<file path="src/rtl/inst_cache_pkg.sv">
// inst_cache_pkg: shared FSM encoding, size defaults and address-field helpers for the instruction cache.
package inst_cache_pkg;

   typedef enum logic [1:0] {IDLE, REFILL, FILL_DONE} state_t;

   localparam int LINES_DEF = 16;
   localparam int WPL_DEF   = 4;
   localparam int BYTE_W    = 2;

   function automatic int off_w(input int wpl);
      return BYTE_W + $clog2(wpl);
   endfunction

   function automatic int tag_lsb(input int lines, input int wpl);
      return off_w(wpl) + $clog2(lines);
   endfunction

endpackage

</file>
<file path="src/rtl/icache_array.sv">
// icache_array: direct-mapped tag/valid/data storage, one combinational read port and one write port.
module icache_array
   import inst_cache_pkg::*;
#(
   parameter int LINES = LINES_DEF,
   parameter int WPL   = WPL_DEF,
   parameter int TW    = 24
) (
   input  logic                     clk,
   input  logic                     rst,
   input  logic                     i_clr,
   input  logic [$clog2(LINES)-1:0] i_rd_idx,
   input  logic [$clog2(WPL)-1:0]   i_rd_word,
   output logic                     o_rd_valid,
   output logic [TW-1:0]            o_rd_tag,
   output logic [31:0]              o_rd_data,
   input  logic                     i_we,
   input  logic                     i_fill,
   input  logic [$clog2(LINES)-1:0] i_wr_idx,
   input  logic [$clog2(WPL)-1:0]   i_wr_word,
   input  logic [31:0]              i_wr_data,
   input  logic [TW-1:0]            i_wr_tag
);

   logic [LINES-1:0] r_valid;
   logic [TW-1:0]    r_tag  [LINES];
   logic [31:0]      r_data [LINES][WPL];

   always_ff @(posedge clk or posedge rst)
      if (rst) r_valid <= '0;
      else if (i_clr) r_valid <= '0;
      else if (i_fill) r_valid[i_wr_idx] <= 1'b1;

   // tag and data are deliberately left unreset; valid alone gates their use
   always_ff @(posedge clk) begin
      if (i_we) r_data[i_wr_idx][i_wr_word] <= i_wr_data;
      if (i_fill) r_tag[i_wr_idx] <= i_wr_tag;
   end

   assign o_rd_valid = r_valid[i_rd_idx];
   assign o_rd_tag   = r_tag[i_rd_idx];
   assign o_rd_data  = r_data[i_rd_idx][i_rd_word];

endmodule

</file>
<file path="src/rtl/inst_cache.sv">
// inst_cache: direct-mapped instruction cache with a blocking line-refill FSM.
// A miss latches the line and bursts WPL words from memory before hit is re-evaluated.
module inst_cache
   import inst_cache_pkg::*;
#(
   parameter int LINES = LINES_DEF,
   parameter int WPL   = WPL_DEF
) (
   input  logic        clk,
   input  logic        rst,
   input  logic [31:0] pc,
   input  logic        inv,
   output logic [31:0] ins,
   output logic        hit,
   output logic        mem_req,
   output logic [31:0] mem_addr,
   input  logic [31:0] mem_data,
   input  logic        mem_valid
);

   localparam int WW = $clog2(WPL);
   localparam int IW = $clog2(LINES);
   localparam int OW = off_w(WPL);
   localparam int TL = tag_lsb(LINES, WPL);
   localparam int TW = 32 - TL;

   state_t          r_state, w_next;
   logic [31:OW]    r_line;
   logic [IW-1:0]   r_idx;
   logic [TW-1:0]   r_tag;
   logic [WW-1:0]   r_cnt;
   logic [IW-1:0]   w_idx;
   logic [WW-1:0]   w_word;
   logic [TW-1:0]   w_tag;
   logic            w_rd_valid;
   logic [TW-1:0]   w_rd_tag;
   logic [31:0]     w_rd_data;
   logic            w_we, w_last, w_fill, w_miss;
   logic            w_unused;

   assign w_idx    = pc[TL-1:OW];
   assign w_word   = pc[OW-1:BYTE_W];
   assign w_tag    = pc[31:TL];
   assign w_unused = &{1'b0, pc[BYTE_W-1:0]};

   assign hit      = r_state == IDLE && w_rd_valid && w_rd_tag == w_tag;
   assign ins      = hit ? w_rd_data : 32'h0;
   assign mem_req  = r_state == REFILL;
   assign mem_addr = mem_req ? {r_line, r_cnt, {BYTE_W{1'b0}}} : 32'h0;
   assign w_miss   = r_state == IDLE && !hit && !inv;
   assign w_we     = mem_req && mem_valid && !inv;
   assign w_last   = r_cnt == WW'(WPL - 1);
   assign w_fill   = w_we && w_last;

   always_comb begin
      w_next = r_state;
      w_next = inv ? IDLE :
               w_miss ? REFILL :
               (r_state == REFILL && mem_valid && w_last) ? FILL_DONE :
               r_state == FILL_DONE ? IDLE : r_state;
   end

   always_ff @(posedge clk or posedge rst)
      if (rst) begin
         r_state <= IDLE;
         r_line  <= '0;
         r_idx   <= '0;
         r_tag   <= '0;
         r_cnt   <= '0;
      end else begin
         r_state <= w_next;
         if (inv) r_cnt <= '0;
         else if (w_miss) begin
            r_line <= pc[31:OW];
            r_idx  <= w_idx;
            r_tag  <= w_tag;
            r_cnt  <= '0;
         end else if (w_we) r_cnt <= r_cnt + 1'b1;
      end

   icache_array #(.LINES(LINES), .WPL(WPL), .TW(TW)) u_array (
      .clk       (clk),
      .rst       (rst),
      .i_clr     (inv),
      .i_rd_idx  (w_idx),
      .i_rd_word (w_word),
      .o_rd_valid(w_rd_valid),
      .o_rd_tag  (w_rd_tag),
      .o_rd_data (w_rd_data),
      .i_we      (w_we),
      .i_fill    (w_fill),
      .i_wr_idx  (r_idx),
      .i_wr_word (r_cnt),
      .i_wr_data (mem_data),
      .i_wr_tag  (r_tag)
   );

endmodule

</file>
<file path="config.mk">
export PLATFORM = asap7
export DESIGN_NAME = inst_cache
export DESIGN_NICKNAME = d
export VERILOG_FILES = /design/src/rtl/inst_cache_pkg.sv /design/src/rtl/icache_array.sv /design/src/rtl/inst_cache.sv
export SDC_FILE = /design/constraint.sdc
export NUM_CORES = 2
export LEC_CHECK = 0
export ABC_AREA = 0
export BUFFER_PORTS_ARGS = -buffer_cell BUFx4_ASAP7_75t_R
export CAP_MARGIN = 20
export CELL_PAD_IN_SITES_DETAIL_PLACEMENT = 0
export CELL_PAD_IN_SITES_GLOBAL_PLACEMENT = 1
export CORE_MARGIN = 1
export CORE_UTILIZATION = 36
export CORNER = TC
export CTS_BUF_LIST = BUFx16f_ASAP7_75t_R
export DETAILED_ROUTE_END_ITERATION = 16
export PLACE_DENSITY_LB_ADDON = 0.08
export SLEW_MARGIN = 10
export SYNTH_ARGS = -nofsm -noshare
export SYNTH_HDL_FRONTEND = slang
export SYNTH_SLANG_ARGS = --single-unit
</file>
<file path="constraint.sdc">
# times in ps, capacitances in fF
create_clock -name clk -period 650 [get_ports clk]
set_input_delay 65 -clock clk [delete_from_list [all_inputs] [get_ports clk]]
set_output_delay 65 -clock clk [all_outputs]
set_load 2 [all_outputs]
</file>
; Word-level counts from Yosys, hierarchy flattened
; Memory sizes are Yosys's and may differ from the RTL's.
; Cells that the tools add are included.
[classes]
add_sub_neg = 1
magnitude_cmp = 6
n_eq_ne = 4
mux = 24
n_bitwise = 4
n_reduce_logical = 17
[op_table]
columns = cell, n
row1 = 32-bit 2-to-1 mux, 5
row2 = 128-bit 2-to-1 mux, 1
row3 = 32-bit binary-select mux with 2-bit select, 1
row4 = 32-bit demux with 2-bit select, 1
row5 = 16-bit 2-to-1 mux, 2
row6 = 24-bit == test, 1
row7 = 16-bit bitwise OR, 1
row8 = 2-bit 2-to-1 mux, 7
row9 = 1-bit logical AND, 10
row10 = 4-bit by 5-bit < comparator with 1-bit output (second input constant), 2
row11 = 3-bit >= comparator (second input constant), 2
row12 = 2-bit inverter with 3-bit output, 2
row13 = 1-bit 2-to-1 mux, 5
row14 = 1-bit binary-select mux with 4-bit select, 1
row15 = 1-bit demux with 4-bit select, 1
row16 = 2-bit == test (second input constant), 2
row17 = 4-bit by 1-bit >= comparator with 1-bit output (second input constant), 1
row18 = 4-bit nonzero test, 1
row19 = 3-bit by 1-bit < comparator with 1-bit output (second input constant), 1
row20 = 3-bit nonzero test, 1
row21 = 2-bit by 1-bit adder with 2-bit output (second input constant), 1
row22 = 2-bit by 1-bit == test with 1-bit output (second input constant), 1
row23 = 1-bit logical NOT, 2
row24 = 2-bit logical NOT, 1
row25 = 3 further kinds, 3
[word_totals]
register_bits = 76
ram_bits = 2432
input_bits = 68
output_inout_bits = 66
elab_cells = 64
n_memories = 2
[mem_list]
columns = name, depth, word_bits, rd, rd_ports_with_merged_regs, write_ports, line
row1 = u_array.r_data, 16, 128, 1, 0, 1, icache_array.sv:27  ; logic [31:0] r_data [LINES][WPL];
row2 = u_array.r_tag, 16, 24, 1, 0, 1, icache_array.sv:26  ; logic [TW-1:0] r_tag [LINES];

; Logic depth before layout (Yosys ltp)
[depth]
ltp_word = 9
depth_mapped = 17
ltp_nobuf = 10

; Cells and area by module
; A second synthesis with hierarchy kept.
[unflattened]
cells_unflattened = 13045
hier_area_um2 = 1659.671
[modules_own_cells]
columns = mod, instances, cells_each, area_per_inst_um2, seq_area_each_um2
row1 = icache_array, 1, 12737, 1621.646, 715.236
row2 = inst_cache, 1, 308, 38.025, 12.131

; Least setup slack after synthesis
; No wires, ideal clock.
[synth_path]
kind = input-to-output
start = input pc[4]
end = output ins[14]
arrival_ps = 465.7
required_ps = 585.0
setup_slack_ps = 119.3
cell_stages = 15
n_path_buf = 6
cell_sequence = BUFx6f > BUFx12f > BUFx2 > OA211x2 > OA33x2 > NAND2x1 > XNOR2x2 > AO21x1 > OR5x1 > OR4x1 > BUFx6f > INVx2 > BUFx6f > BUFx6f > AND3x4
[synth_via]
elab_chain_cells = 5
elab_cells_between_ends = 11
classes_between = eq/ne: 1 / mux: 6 / reduce/logical: 2 / memory: 2
[synth_rtl]
columns = element, line
row1 = "start, declared", inst_cache.sv:11  ; input logic [31:0] pc,
row2 = branches (longest 3 deep; another with memory 16 x 24 bit), --
row3 = 1-bit logical AND (*), inst_cache.sv:46  ; assign hit = r_state == IDLE && w_rd_valid && w_rd_tag == w_tag;
row4 = named net hit, inst_cache.sv:14  ; output logic hit,
row5 = 32-bit 2-to-1 mux (*), inst_cache.sv:47  ; assign ins = hit ? w_rd_data : 32'h0;
row6 = "end, declared", inst_cache.sv:13  ; output logic [31:0] ins,
; Mark *: on every way through the listed nets, which the timed path passes. The select of a mux whose other input is x is not followed.

; Final worst setup path
[layout_path]
start = input pc[4]
end = output ins[8]
[layout_via]
elab_chain_cells = 5
elab_cells_between_ends = 11
classes_between = eq/ne: 1 / mux: 6 / reduce/logical: 2 / memory: 2
[layout_rtl]
columns = element, line
row1 = memory 16 x 128 bit or 1-bit binary-select mux with 4-bit select (tied branches), --
row2 = 32-bit binary-select mux with 2-bit select or 1-bit 2-to-1 mux (tied branches), "icache_array.sv:42, icache_array.sv:40"
row3 = 32-bit 2-to-1 mux (not written as such) or 1-bit logical AND (tied branches) (2 in a row), "icache_array.sv:42, inst_cache.sv:46"
row4 = 32-bit 2-to-1 mux (*), inst_cache.sv:47
; Mark *: on every way between the ends. The rest lies on a longest branch, timed or not. The select of a mux whose other input is x is not followed.

==> metrics.md <==
| Metric | Value |
|---|---|
| DR vias/cell | `~8.6` |
| Setup slack, reg-to-reg | `115 ps` |
| Most frequent cells after synthesis | `AO21x1 (3,444), DFFHQNx1 (2,432), NOR2x1 (1,904)` |
| Hold Crit Class | `primary input to flop` |
| Worst R2R End | `u_array.r_data[13][23]` |
| PnR worst setup slack | `-43.7 ps` |
| CTS max path bufs | `4` |
| N_diodes | `0` |
| CTS tree | `done` |
| GRT busiest layer | `M2` |
| Final core utilization | `between 30% and 40%` |
| Register cell area after layout | `roughly 730 µm²` |
| Setup-failing EPs final | `33` |
| Worst Skew | `13.7 ps` |
| Fill cells | `21,900` |
| CP Max Fanout | `between 40 and 50` |
| Top_reg_cell synth | `DFFHQNx1` |
| Syn Area/Cell | `0.124 µm²` |
| Unique masters post-synth | `42` |
| Clock transition at path regs | `between 10 and 15 ps` |
| Global-route wire length before repair | `just over 70,000 µm` |
| Seq cells post-synth | `approximately 2,500` |
| Tightest Pin Transition | `between 200 and 300 ps` |
| Fin. Hold Viols | `0` |
| Core box area | `between 4000 and 5000 µm²` |
| Detailed router's first-iteration violation count | `about 2,400` |
| Layout net count | `13,200` |
| Routed length per instance | `between 3 and 4 µm` |
| GPL Wtd Cong | `between 0.5 and 0.6` |
| CP Launch Type | `primary input` |
| Synth top area share | `a little over two fifths` |
| Fmax | `1440 MHz` |
| Share of cells above drive strength 1 | `a little under a quarter` |
| Final WL | `about 52,000 µm` |
| Vias in the first global route | `slightly above 100k` |
| Worst-skew pair later-pin latency | `~120 ps` |
| WS Path Type | `primary input to output port` |
| Max incr delay on CP | `around 60 ps` |
| Final Cell Area | `1750 µm²` |
| CTS Root Cell | `BUFx16f` |
| Crit end category | `output port` |
| Gr ovfl total | `0` |
| Sequential fraction of the synthesis area | `a little over two fifths` |
| Global Route M2 Usage | `between 30% and 40%` |
| Minimum clock period | `between 600 and 700 ps` |
| Routed Antenna Nets | `0` |
| Worst slew margin | `6.25%` |
| Clk sink count | `2,480` |
| DRC | `0` |
| Critical Path RT | `about 600 ps` |
| Row count | `roughly 250` |
| VDD IR max | `roughly 2800 µV` |
| Synth Instances | `roughly 14,000` |
| All-Layer GR Usage | `a little under an eighth` |
| Crit-path most repeated cell | `BUFx6f` |
| Initial DRT Pass Iterations | `7` |
| Die area | `4950 µm²` |
| Layout area overhead | `3.85%` |
| Setup crit end | `ins[8]` |
| Initial cell density of the core | `roughly 36%` |
| Number of port buffers | `~130` |
| Lkg Pwr | `1.69 µW` |
| Max-slew violations | `0` |
| Htree depth | `4` |
| Slowest CP cell | `OA211x2` |
| GR Layer Usage M3 | `about 25%` |
| Area after DPL | `about 1700 µm²` |
| Main area contributors after synthesis | `DFFHQNx1 (42%), AO21x1 (18%), NOR2x1 (9.9%)` |
| Area leader, netlist | `DFFHQNx1` |
| Async S/R FF share, synth | `under 10%` |
| Reg-to-Reg Start | `r_state[1]` |
| Yosys Warn Count | `1` |
| Ports | `134` |
| CP startpoint | `pc[4]` |
| Critical path arrival | `roughly 630 ps` |
| Crit path cell chain | `BUFx12 > BUFx6f > OA211x2 > OA33x2 > NAND2x1 > XNOR2x2 > AO21x1 > OR5x1 > OR4x1 > BUFx6f > INVx8 > BUFx12f > OA211x2 > BUFx6f` |
| Final period util | `107%` |
| Top-count cell post-synth | `AO21x1` |
| Hold Startpoint | `mem_data[15]` |
| RSZ-0062 raised after global routing | `true` |
| DP HPWL | `approximately 31,000 µm` |
| Footprint of the multi-input gates | `between 800 and 900 µm²` |
| Overall die height | `slightly above 70 µm` |
| Failing checks | `setup timing` |
| Pin count of the biggest net entering global routing | `106` |
| Via count | `around 120k` |
| Die X | `slightly above 70 µm` |
| Inserted Clock Buffers | `153` |
| Synthesized area | `between 1500 and 2000 µm²` |
| Pwr Density | `around 6500 nW/µm²` |
| Status | `complete, but fails checks` |
| M4 Use GR | `~1.9%` |
| Max-cap violations | `0` |
| Worst Reg-to-Reg Cells | `11` |
[worst max-delay path: cells and delay by family]
family | cells | cell delay, ps
buf+inv | 6 | 171
compound gates | 4 | 155
simple gates | 3 | 118
xor+xnor | 1 | 38
[registers in the layout, summed over array words and instances (netlist names)]
name	cells
u_array.r_data	2048
r_state	2
u_array.r_valid	16
u_array.r_tag	384
r_line	28
r_cnt	2
[layout by cell type, fill, tap and decap left out, drive strengths merged, types with 237 or more instances in the layout]
| cell type | n |
|---|---|
| INV | 771 |
| NAND2 | 855 |
| NOR2 | 1904 |
| OA21 | 533 |
| DFFHQN | 2432 |
| BUF | 907 |
| OA211 | 657 |
| AND3 | 328 |
| AND2 | 758 |
| AO21 | 3444 |
| OR3 | 237 |
[timing repair]
action,in CTS,in global routing
gates resized for setup,64,19
endpoints found under the setup margin,33,33
pin swaps,16,2
gates cloned,3,0
setup buffers,11,0
hold buffers,166,0
endpoints found under the hold margin,736,0
[per-layer routing]
metal / routed length (µm) / part of all wire, %
M6: 0 / 0
M7: 0 / 0
M5: 643 / 1.2
M3: 25100 / 49
M2: 22300 / 43
M4: 3620 / 7.0
[stage by stage]
stage	worst slack [ps]	cells	total power (µW)	hold WS (ps)	TNS [ps]
after global placement	-29.7	13500	7880	59.0	-819
after global routing	-47.3	14000	11600	10.7	-1342
final	-43.7	14000	11300	24.0	-1186
after detailed placement	-29.5	13500	7900	59.2	-807
after floorplan	119	13600	7610	55.9	0
after CTS	-40.5	14000	11400	0.202	-1182
[kinds of logic (layout without fill, tap and decap cells)]
family / count (synthesis) / in the layout / share of synthesized area, %
other: 2 / 50 / 0.00520
AOI/OAI and AO/OA: 4847 / 4847 / 27.3
xor gates and xnor gates: 8 / 8 / 0.0763
buffers and inverters: 2026 / 1682 / 7.69
and+or+nand+nor: 4149 / 4149 / 21.6
DFF: 2480 / 2480 / 43.2
[final cells by class]
cell class	count	share of cell area [%]
flip-flops and latches	2480	41.6
tie cells	50	0.125
inverters	672	1.73
multi-input cells	9004	47.2
clock buffers	168	3.08
clock inverters	103	0.390
well taps	758	1.27
repair buffers	739	4.53
[worst min path at each step]
stage | endpoint | depth (start not counted)
2_1_floorplan | u_array.r_valid[5] | 1
3_3_place_gp | u_array.r_valid[5] | 1
3_5_place_dp | u_array.r_valid[5] | 1
4_1_cts | u_array.r_data[3][13] | 3
5_1_grt | u_array.r_data[11][15] | 2
6_report | u_array.r_data[11][15] | 2
[power breakdown]
group	leakage, µW	internal, µW	switching [µW]	total (µW)
Combinational	1.07	1080	916	2000
Clock	0.0919	1820	1730	3550
Sequential	0.532	5430	359	5790
(Power assumes the default switching activity.)
